--- config.mk ---
export PLATFORM = ihp-sg13g2
export DESIGN_NAME = encoder_16to4
export DESIGN_NICKNAME = d
export VERILOG_FILES = /design/src/rtl/encoder_pkg.sv /design/src/rtl/prio_enc16.sv /design/src/rtl/encoder_16to4.sv
export SDC_FILE = /design/constraint.sdc
export NUM_CORES = 1
export LEC_CHECK = 0
export BUFFER_PORTS_ARGS = -buffer_cell sg13g2_buf_2
export CORE_AREA = 20 20 83 86
export CTS_BUF_LIST = sg13g2_buf_4 sg13g2_buf_8
export DETAILED_ROUTE_END_ITERATION = 16
export DIE_AREA = 0 0 103 106
export PLACE_DENSITY = 0.77
export SKIP_CTS_REPAIR_TIMING = 1
export SLEW_MARGIN = 20
export SYNTH_ARGS = -nofsm -noshare
export SYNTH_HDL_FRONTEND = slang
export SYNTH_SLANG_ARGS = --single-unit
--- constraint.sdc ---
create_clock -name clk -period 1.1 [get_ports clk]
set_clock_uncertainty 0.1 [all_clocks]
set_input_delay 0.055 -clock clk [delete_from_list [all_inputs] [get_ports clk]]
set_output_delay 0.055 -clock clk [all_outputs]
set_load 0.005 [all_outputs]
--- src/rtl/encoder_pkg.sv ---
// rtl/encoder_pkg.sv - shared widths, limits and state type for the 16-to-4 encoder
// Purpose: single home for the encoder data widths, error counter limit and
//          result buffer state encoding.
// Ports:   none (package).
package encoder_pkg;

    localparam int IN_W      = 16;
    localparam int CODE_W    = 4;
    localparam int ERR_CNT_W = 8;

    localparam logic [ERR_CNT_W-1:0] ERR_CNT_MAX = 8'd255;

    // EMPTY: no unconsumed result; FULL: result register holds a result.
    typedef enum logic {
        EMPTY = 1'b0,
        FULL  = 1'b1
    } state_e;

endpackage

--- src/rtl/prio_enc16.sv ---
// rtl/prio_enc16.sv - combinational highest-index priority encoder with multi-hit flag
// Purpose: encode a 16-bit request vector into the index of its highest set bit.
// Ports:   data_i  [15:0] request vector
//          code_o  [3:0]  index of highest set bit (0 when no bit set)
//          any_o          at least one bit set
//          multi_o        two or more bits set
module prio_enc16
    import encoder_pkg::*;
(
    input  logic [IN_W-1:0]   data_i,
    output logic [CODE_W-1:0] code_o,
    output logic              any_o,
    output logic              multi_o
);

    // Ascending scan: the last set bit seen wins, giving highest-index priority.
    always_comb begin
        code_o = '0;
        for (int i = 0; i < IN_W; i++) begin
            if (data_i[i]) begin
                code_o = CODE_W'(i);
            end
        end
    end

    // Clearing the lowest set bit leaves something only if two or more were set.
    always_comb begin
        any_o   = |data_i;
        multi_o = |(data_i & (data_i - IN_W'(1)));
    end

endmodule

--- src/rtl/encoder_16to4.sv ---
// rtl/encoder_16to4.sv - registered 16-to-4 priority encoder with one-entry ready/valid buffer
// Purpose: capture a request word on each accepted transfer, present its encoded
//          result one clock later, and count multi-hit words (saturating).
// Ports:   clk, rst_n           clock, asynchronous active-low reset
//          en_in, data_in       input word offer and payload
//          in_ready             word can be accepted this cycle
//          out_valid, out_ready result handshake
//          code_out, any_out,   encoded result of the captured word
//          multi_err
//          err_cnt              saturating count of accepted multi-hit words
module encoder_16to4
    import encoder_pkg::*;
(
    input  logic                 clk,
    input  logic                 rst_n,
    input  logic                 en_in,
    input  logic [IN_W-1:0]      data_in,
    output logic                 in_ready,
    output logic                 out_valid,
    input  logic                 out_ready,
    output logic [CODE_W-1:0]    code_out,
    output logic                 any_out,
    output logic                 multi_err,
    output logic [ERR_CNT_W-1:0] err_cnt
);

    state_e                 state_q, state_d;
    logic [CODE_W-1:0]      code_q;
    logic                   any_q;
    logic                   multi_q;
    logic [ERR_CNT_W-1:0]   err_cnt_q, err_cnt_d;

    logic [CODE_W-1:0]      enc_code;
    logic                   enc_any;
    logic                   enc_multi;
    logic                   transfer;

    prio_enc16 u_prio_enc16 (
        .data_i  (data_in),
        .code_o  (enc_code),
        .any_o   (enc_any),
        .multi_o (enc_multi)
    );

    assign transfer = en_in && in_ready;

    // State register
    always_ff @(posedge clk or negedge rst_n) begin
        if (!rst_n) begin
            state_q <= EMPTY;
        end else begin
            state_q <= state_d;
        end
    end

    // Next-state logic; a transfer while FULL is only possible when the
    // consumer drains in the same cycle, so the buffer stays FULL.
    always_comb begin
        state_d = state_q;
        case (state_q)
            EMPTY:   if (transfer)                state_d = FULL;
            FULL:    if (out_ready && !transfer)  state_d = EMPTY;
            default:                              state_d = EMPTY;
        endcase
    end

    // Handshake outputs
    always_comb begin
        out_valid = (state_q == FULL);
        in_ready  = (state_q != FULL) || out_ready;
    end

    // Result registers only move on a transfer; draining leaves them as-is.
    always_ff @(posedge clk or negedge rst_n) begin
        if (!rst_n) begin
            code_q  <= '0;
            any_q   <= 1'b0;
            multi_q <= 1'b0;
        end else if (transfer) begin
            code_q  <= enc_code;
            any_q   <= enc_any;
            multi_q <= enc_multi;
        end
    end

    always_comb begin
        err_cnt_d = err_cnt_q;
        if (transfer && enc_multi && (err_cnt_q != ERR_CNT_MAX)) begin
            err_cnt_d = err_cnt_q + ERR_CNT_W'(1);
        end
    end

    always_ff @(posedge clk or negedge rst_n) begin
        if (!rst_n) begin
            err_cnt_q <= '0;
        end else begin
            err_cnt_q <= err_cnt_d;
        end
    end

    assign code_out  = code_q;
    assign any_out   = any_q;
    assign multi_err = multi_q;
    assign err_cnt   = err_cnt_q;

endmodule

### Word level (Yosys, flattened, before mapping)

Cells that the tools add are included.

| cells by class | value |
|---|---|
| $add $sub $neg | 2 |
| eq/ne operators | 1 |
| mux-type cells | 18 |
| bitwise gates (word level) | 2 |
| reductions and logical operators | 8 |

Operators with widths:

| cell | count |
|---|---|
| $mux 4 | 8 |
| $reduce_or 16->1 | 2 |
| $and 16x16->16 | 1 |
| $sub 16x1->16 const B | 1 |
| $mux 3 | 4 |
| $add 8x1->8 const B | 1 |
| $ne 8x8->1 const B | 1 |
| $logic_and 1x1->1 | 4 |
| $mux 2 | 2 |
| $mux 1 | 3 |
| $pmux 1 s2 | 1 |
| $logic_not 1->1 | 1 |
| $logic_or 1x1->1 | 1 |
| $not 1->1 | 1 |

| word-level totals | value |
|---|---|
| register bits after elaboration | 15 |
| input port bits | 20 |
| output and inout port bits | 16 |
| logic and storage cells | 36 |

### Logic depth before layout (Yosys ltp)

Gate-level depths: netlist of the first run.

| logic depth | value |
|---|---|
| depth in word-level cells | 15 |
| mapped depth | 7 |
| mapped depth without buffers | 6 |

### By module

Synthesis of the first run repeated with hierarchy kept, for this count alone.

| unflattened totals | value |
|---|---|
| cell total of the unflattened synthesis | 113 |
| area total of the unflattened synthesis | 1772.6 um^2 |

Modules (own cells, without submodules):

| module | times used | cells an instance | area each (um^2) | seq. area each (um^2) |
|---|---|---|---|---|
| encoder_16to4 | 1 | 56 | 1232.0 | 734.8 |
| prio_enc16 | 1 | 57 | 540.6 | 0.0 |

### Least setup slack after synthesis of the first run

OpenSTA, ideal clock, no wires.

| timing path | value |
|---|---|
| path kind | reg-to-reg |
| start | register err_cnt_q[0] (netlist: err_cnt[0]) |
| end | register err_cnt_q[5] (netlist: err_cnt[5]) |
| setup time | 127 ps |
| data arrival time | 974 ps |
| data required time | 873 ps |
| path slack | -101 ps |
| cell stages (with the launch flop) | 8 |
| path buffers | 1 |
| clock period less this slack | 1201 ps |
| cell sequence | dfrbpq_1 > nand3_1 > nor3_1 > and3_1 > buf_1 > nor4_1 > o21ai_1 > xnor2_1 |

| between the ends | value |
|---|---|
| cells in the longest elaborated chain, start to end | 2 |
| elaborated cells between the ends (all ways) | 3 |
| those cells by class | add/sub (1); eq/ne (1); reduce/logical (1) |

Ends and longest elaborated chain:

| item | line | text |
|---|---|---|
| from (decl) | encoder_16to4.sv:31 | `logic [ERR_CNT_W-1:0] err_cnt_q, err_cnt_d;` |
| from (signal assigned) | encoder_16to4.sv:97 | `err_cnt_q <= err_cnt_d;` |
| branches (longest 2 deep; another with $add 8x1->8) | -- |  |

Several ways; the timed one is not identified.
A chain may end at the register's enable or synchronous reset.

### Worst setup path in the final report of the first run

| timing path | value |
|---|---|
| start | input data_in[7] |
| end | register err_cnt_q[4] (netlist: err_cnt[4]) |

| between the ends | value |
|---|---|
| cells in the longest elaborated chain, start to end | 5 |

Ends and longest elaborated chain:

| item | line | text |
|---|---|---|
| from (decl) | encoder_16to4.sv:17 | `input logic [IN_W-1:0] data_in,` |
| $sub 16x1->16 | prio_enc16.sv:29 | `multi_o = \|(data_i & (data_i - IN_W'(1)));` |
| $and 16x16->16 (*) | prio_enc16.sv:29 |  |
| $reduce_or 16->1 (*) | prio_enc16.sv:29 |  |
| $logic_and 1x1->1 (*) (2 in series) | encoder_16to4.sv:88 | `if (transfer && enc_multi && (err_cnt_q != ERR_CNT_MAX)) begin` |

Mark *: on every way between the ends. The rest lies on a longest branch, timed or not.

==> flow_summary.ini, run 1 <==
[cts]
cts_buffer_depth = 2
clockRootBuffer = buf_4
cts_buffers = 5
cts.sinks = 15
clk_latency_ns = 0.18
cts.clk_slew.worst_paths_ns = 0.04
cts_tree = built
cts_max_level = 2

[timing]
rsz0062_at_grt = yes
finalWorstSetupSlack_ns = -0.0960
slew-limit-headroom = 0.921
fin_crit_sh = 1.09
tightestPinTransition_ns = 0.197
report.final.slew_viol_count = 0
setup_violations = 7
drv_fanout = 0
hold_violations = 0
layout_min_cycle_time_ns = 1.20
max_freq_mhz = 836

[routing]
via_per_inst = 5.70
vias = 1174
first_iter_violations = 84
drt.antenna.violating_nets = 0
drc = 0
wl_per_cell_um = 22.7
wl_um = 4670
firstDrtPassIters = 4

[min_path]
min_path_type = in -> async

[synth]
synth_top_area_share = 0.403
synth_cells = 123
ys_top_cells_by_area = dfrbpq_1, o21ai_1, nor3_1
avgSynthCellArea_um2 = 14.8
syn-num-nets = 143
ys_types = 28
synth_seq_cells = 15
yosys_warnings = 1
synth_area_leader_cell = dfrbpq_1
ys_seq_area_frac = 0.403
netlist_area_um2 = 1820

[floorplan]
start_util = 0.483
taps = 0
io-pin-count = 36
die_area_um2 = 10900
die_h_um = 106
core-area_um2 = 3770
num_rows = 16
die-width_um = 103

[place]
place_area_um2 = 2410
place.detailed.hpwl_um = 3680
port_buffers = 35
gp_congestion = 0.550
dp_cells = 194

[setup_path]
start_kind = input pin
end_kind = register
ff2ff_setup_slack_ns = -0.04
cp_num_buf_inv = 2
arrival_ns = 1.14
cpMaxStageDelayCell = nor4_2
crit_family = compound AO/OA/AOI/OAI gates
path_cells = buf_8, nor4_2, buf_2, and4_1, a21oi_1, a21o_2, o21ai_1, xnor2_1
critPathMaxStageDelay_ns = 0.20
path_class = in -> reg
cp_data_required_time_ns = 1.05
crit_fanout = 8

[cells_and_area]
fillers = 206
stdcell_count = 206
drive_gt1_frac = 0.252
layout.nets = 225
final_common_cell = buf_1
area_growth_pct = 44.4
layout_common_cells = buf_1, buf_2, o21ai_1
finish.instance_area_um2 = 2630
antenna_cells = 0

[grt]
antenna_found_initial = 0
grt_overflow = 0
track_usage = 0.0617
grt_pass1_vias = 1178
grt_pass1_wl_um = 7290
grt_max_degree = 9

[power_and_ir_drop]
vdd_ir_drop_max_mv = 6.73
leakagePower_nw = 86.0
cellPowerDensity_nw_per_um2 = 681

[status]
failed_checks = setup timing
status = complete, but fails checks

[flow_run]
cap_violations = 0
final timing paths:
kind                       cells past startpoint     endpoint         from
min                                            1  code_out[0]        rst_n
min reg2reg                                    2  code_out[0]  code_out[0]
max in group asynchronous                      2   err_cnt[7]        rst_n
min in group clk                               3  code_out[0]  data_in[13]
max reg2reg                                    6   err_cnt[4]   err_cnt[1]
max                                            8   err_cnt[4]   data_in[7]
report_power, final:
group / internal (mW) / total [mW] / switching (mW)
sequential: 0.922 / 0.985 / 0.0629
combinational: 0.260 / 0.490 / 0.230
clock: 0.175 / 0.316 / 0.141
total: 1.36 / 1.79 / 0.434
cell type report:
class | count | area (µm²) | area share
multi-input combinational | 92 | 978 | 0.372
inverter | 12 | 65.3 | 0.0248
timing repair buffer | 79 | 760 | 0.289
clock buffer | 5 | 72.6 | 0.0276
sequential | 15 | 738 | 0.281
clock inverter | 3 | 16.3 | 0.00621
cells in the mapped netlist:
cell       n
and3_1     1
a22oi_1    1
inv_1     12
nand3_1    3
or2_1      2
nor3_1    11
a221oi_1   2
nand4_1    2
or4_1      1
nand3b_1   1
and4_1     1
buf_4      1
a21oi_1    8
buf_1      2
nor2_1     8
nand2b_1   5
a21o_1     3
or3_1      1
nor4_1     2
dfrbpq_1  15
nor4_2     3
nor2b_1    1
nand2_1    6
mux2_1     4
o21ai_1   19
xnor2_1    6
buf_8      1
and2_1     1
kinds of logic after synthesis:
family | synth area share
flops | 0.403
mux | 0.0398
xor+xnor | 0.0478
simple gates | 0.267
buf+inv | 0.0647
compound gates | 0.177
state kept, by name, indices dropped and copies added (netlist names):
| signal | flops |
|---|---|
| err_cnt | 8 |
| code_out | 4 |
| any_out | 1 |
| multi_err | 1 |
| out_valid | 1 |
metal layers:
metal	up-vias	routed length [µm]	GRT usage
Metal1	612	-	-
Metal2	512	2600	0.173
Metal3	50	1770	0.0859
Metal4	0	294	0.00184
Metal5	-	0	0
metrics by stage:
| step | worst slack [ns] | power [mW] | TNS, ns | hold WS (ns) | util |
|---|---|---|---|---|---|
| floorplan | -0.0661 | 1.18 | -0.102 | 0.0518 | - |
| global placement | -0.190 | 1.44 | -1.37 | 0.137 | 0.639 |
| detailed placement | -0.236 | 1.47 | -1.72 | 0.155 | 0.639 |
| CTS | -0.0528 | 1.79 | -0.161 | -0.0332 | 0.663 |
| global route | -0.173 | 1.89 | -1.12 | 0.0235 | 0.697 |
| finish | -0.0960 | 1.79 | -0.427 | 0.0240 | 0.697 |
worst reg2reg max path, stage by stage (launching register included):
cell      delay, ns
dfrbpq_2       0.19
nand3_1        0.12
nor3_2         0.10
and3_1         0.21
nor4_1         0.07
o21ai_1        0.07
xnor2_1        0.13
(Power assumes the default switching activity.)
==> inputs of run 2 (changes only) <==
- PLACE_DENSITY: 0.77 -> not set
- PLACE_DENSITY_LB_ADDON: not set -> 0.25
==> run 2 against run 1 <==
  * The flow still finishes with violations (setup timing)
  * Sequential share of layout area is 0.74 points lower
  * First-iteration DRC count shrank 21%
  * Critical path depth stayed put
  * Power decreased by 0.22%
  * Combinational power is 1% higher
  * Critical endpoint is now err_cnt[6]
==> flow_summary.ini, run 2 (synthesis results as in run 1) <==
[status]
status = complete, but fails checks
failed_checks = setup timing

[routing]
wl_per_cell_um = 21.3
firstDrtPassIters = 4
wl_um = 4420
drc = 0
first_iter_violations = 66
via_per_inst = 5.62
drt.antenna.violating_nets = 0
vias = 1168

[cells_and_area]
stdcell_count = 208
antenna_cells = 0
drive_gt1_frac = 0.255
final_common_cell = buf_1
fillers = 196
layout_common_cells = buf_1, buf_2, o21ai_1
layout.nets = 227
finish.instance_area_um2 = 2700
largest_reg_flops = 8
area_growth_pct = 48.3

[min_path]
min_path_type = in -> async

[timing]
hold_violations = 0
drv_fanout = 0
report.final.slew_viol_count = 0
slew-limit-headroom = 0.922
fin_crit_sh = 1.02
max_freq_mhz = 889
tightestPinTransition_ns = 0.196
rsz0062_at_grt = yes
layout_min_cycle_time_ns = 1.12
setup_violations = 6
finalWorstSetupSlack_ns = -0.0249

[setup_path]
cp_num_buf_inv = 2
worstReg2RegStart = err_cnt[2]
startpoint = data_in[4]
r2r_cells = 6
r2r-end = err_cnt[5]
end_kind = register
start_kind = input pin
path_class = in -> reg
cp_data_required_time_ns = 1.07
crit_family = simple AND/OR/NAND/NOR gates
crit_fanout = 8
critPathMaxStageDelay_ns = 0.17
ff2ff_setup_slack_ns = 0.02
arrival_ns = 1.09
path_cells = buf_2, nor4_2, nand3_1, a221oi_1, nand3b_1, buf_4, o21ai_1, mux2_1
cpMaxStageDelayCell = nor4_2

[grt]
grt_overflow = 0
grt_pass1_wl_um = 7030
track_usage = 0.0592
grt_max_degree = 9
antenna_found_initial = 0
grt_pass1_vias = 1176

[cts]
cts_buffers = 5
clk_latency_ns = 0.18
cts_buffer_depth = 2
cts.sinks = 15
cts_tree = built
cts.clk_slew.worst_paths_ns = 0.04
clockRootBuffer = buf_4
cts_max_level = 2

[place]
dp_cells = 197
place_area_um2 = 2440
port_buffers = 35
gp_congestion = 0.536
place.detailed.hpwl_um = 3480

[floorplan]
die_area_um2 = 10900
io-pin-count = 36
core-area_um2 = 3770
taps = 0
num_rows = 16
die-width_um = 103
die_h_um = 106
start_util = 0.483

[power_and_ir_drop]
cellPowerDensity_nw_per_um2 = 662
vdd_ir_drop_max_mv = 8.65
leakagePower_nw = 84.4

[flow_run]
cap_violations = 0
## run 2: final cells by class
| cell class | count | area [µm²] | share of cell area |
|---|---|---|---|
| multi-input combinational | 92 | 983 | 0.364 |
| timing repair buffer | 81 | 826 | 0.306 |
| sequential | 15 | 738 | 0.273 |
| clock buffer | 5 | 72.6 | 0.0269 |
| clock inverter | 3 | 16.3 | 0.00604 |
| inverter | 12 | 65.3 | 0.0242 |
## run 2: routing by layer
layer	global-route usage	wire, µm
Metal2	0.163	2420
Metal4	0.00230	215
Metal3	0.0839	1790
Metal5	0	0
## run 2: worst max-delay path by stage
stage                            end  slack [ns]  depth (start not counted)
after floorplan           err_cnt[6]       -0.07                          7
after global placement    err_cnt[6]       -0.22                          8
after detailed placement  err_cnt[6]       -0.24                          8
after CTS                 err_cnt[1]       -0.04                          8
after global routing      err_cnt[3]       -0.09                          8
final                     err_cnt[6]       -0.02                          8
## run 2: power by group
group / total (mW) / internal [mW] / switching, mW
registers: 0.980 / 0.922 / 0.0578
logic: 0.497 / 0.269 / 0.229
clock network: 0.310 / 0.175 / 0.135
## run 2: per-stage QoR
step	power [mW]	hold WS, ns	utilization	setup slack [ns]	TNS (ns)
floorplan	1.18	0.0518	-	-0.0661	-0.102
global placement	1.44	0.133	0.646	-0.216	-1.58
detailed placement	1.46	0.132	0.646	-0.238	-1.86
CTS	1.78	-0.0528	0.669	-0.0420	-0.166
global route	1.89	0.0253	0.716	-0.0908	-0.599
finish	1.79	0.0245	0.716	-0.0249	-0.0925
## run 2: worst register-to-register path: cells and delay by family (launching register included)
kind	cells	stage delay, ns
flops	1	0.18
simple gates	4	0.51
xor+xnor	1	0.11
compound gates	1	0.06
==> inputs of run 3 (changes only) <==
- SETUP_SLACK_MARGIN: not set -> 0.3
==> run 3 against run 2 <==
  * The run still ends with setup timing unresolved
  * Via count grew 3.7%
  * Maximum frequency is essentially flat
  * Setup slack is essentially flat
==> flow_summary.ini, run 3 (synthesis results as in run 1) <==
[status]
status = complete, but fails checks
failed_checks = setup timing

[routing]
wl_metal4_um = 90
wl_um = 4550
vias = 1211
via_per_inst = 5.66
firstDrtPassIters = 4
dr_wl_metal3_um = 1860
drc = 0
first_iter_violations = 84
drt.antenna.violating_nets = 0
wl_per_cell_um = 21.3
drt-metal2-wl_um = 2600

[setup_path]
cpMaxStageDelayCell = mux2_1
crit_path_frequent_cell = o21ai_1
path_cells = buf_8, buf_1, o21ai_1, nand4_1, a221oi_1, nand3b_1, buf_4, o21ai_1, mux2_1
r2r-end = err_cnt[1]
worstReg2RegStart = err_cnt[0]
ff2ff_setup_slack_ns = 0.02
end_kind = register
r2r_cells = 6
crit_fanout = 8
cp_data_required_time_ns = 1.07
critPathMaxStageDelay_ns = 0.18
path_class = in -> reg
start_kind = input pin
arrival_ns = 1.09

[floorplan]
die_area_um2 = 10900
num_rows = 16
start_util = 0.483
die_h_um = 106
core-area_um2 = 3770
taps = 0
die-width_um = 103
io-pin-count = 36

[grt]
antenna_found_initial = 0
grt_pass1_vias = 1179
grt_busiest_layer = Metal2
grt_pass1_wl_um = 7130
metal4_usage = 0
grt_max_degree = 9
grt_overflow = 0
track_usage = 0.0586
use_metal2 = 0.156
grt_use_metal3 = 0.0882

[cts]
cts.clk_slew.worst_paths_ns = 0.04
cts.sinks = 15
clk_latency_ns = 0.18
cts_max_level = 2
clockRootBuffer = buf_4
cts_tree = built
cts_buffer_depth = 2
cts_buffers = 5

[power_and_ir_drop]
vdd_ir_drop_max_mv = 7.40
p_clk_frac = 0.173
seqPwrFrac = 0.548
leakagePower_nw = 81.8
power_mw = 1.80
cellPowerDensity_nw_per_um2 = 650
p_int_mw = 1.37
p_comb_frac = 0.279
switchingPower_mw = 0.433
swShare = 0.241

[timing]
fin_crit_sh = 1.02
setup_tns_ns = -0.0253
drv_fanout = 0
hold_violations = 0
slew-limit-headroom = 0.908
rsz0062_at_grt = yes
layout_min_cycle_time_ns = 1.13
report.final.slew_viol_count = 0
max_freq_mhz = 889
tightestPinTransition_ns = 0.230
setup_violations = 1
finalWorstSetupSlack_ns = -0.0253

[cells_and_area]
fillers = 185
final_util = 0.734
largest_reg_flops = 8
area_growth_pct = 52.0
final_common_cell = buf_1
layout_common_cells = buf_1, buf_2, o21ai_1
layout.nets = 233
antenna_cells = 0
finish.instance_area_um2 = 2770
drive_gt1_frac = 0.280

[min_path]
hold_depth = 3
min_path_type = in -> reg
hp-start = data_in[13]
hold_end = code_out[0]

[place]
place.detailed.hpwl_um = 3540
place_area_um2 = 2440
port_buffers = 35
gp_congestion = 0.497

[flow_run]
cap_violations = 0
run 3: cell count changes in the layout (fill, tap and decap cells not counted), sizes merged:
cell / change
buf: +6
run 3: routing by layer:
metal	share of wire	vias up
Metal1	-	632
Metal2	0.57	550
Metal3	0.41	29
Metal4	0.020	0
Metal5	0	-
run 3: critical path: cells and delay by family:
kind	cells	cell delay [ns]
simple gates	2	0.28
compound gates	3	0.33
buf+inv	3	0.25
mux	1	0.18
run 3: cell type report:
class,instances,area [µm²],area share
Clock buffer,5,72.6,0.0262
Clock inverter,3,16.3,0.00590
Inverter,12,65.3,0.0236
Timing Repair Buffer,87,862,0.311
Sequential cell,15,738,0.267
Multi-Input combinational cell,92,1010,0.366
run 3: power by group through the flow:
| stage | sequential (mW) | combinational [mW] | clock [mW] |
|---|---|---|---|
| 2_1_floorplan | 1.01 | 0.173 | 0 |
| 3_3_place_gp | 0.983 | 0.447 | 0 |
| 3_5_place_dp | 0.989 | 0.460 | 0 |
| 4_1_cts | 0.982 | 0.463 | 0.318 |
| 5_1_grt | 0.998 | 0.551 | 0.339 |
| 6_report | 0.985 | 0.502 | 0.311 |
run 3: metrics by stage:
step           std cells  setup slack (ns)  hold WS [ns]
2_1_floorplan        123           -0.0661        0.0518
3_3_place_gp         197            -0.175         0.134
3_5_place_dp         197            -0.215         0.139
4_1_cts              205           -0.0217       -0.0518
5_1_grt              214           -0.0912        0.0126
6_report             214           -0.0253       0.00931
run 3: worst max-delay path by stage:
stage / depth (start not counted) / slack [ns] / start / endpoint
after floorplan: 7 / -0.07 / data_in[7] / err_cnt[6]
after global placement: 9 / -0.18 / data_in[5] / err_cnt[6]
after detailed placement: 8 / -0.22 / data_in[3] / err_cnt[6]
after CTS: 8 / -0.02 / data_in[3] / err_cnt[6]
after global routing: 8 / -0.09 / data_in[7] / err_cnt[6]
final: 9 / -0.03 / data_in[5] / err_cnt[6]
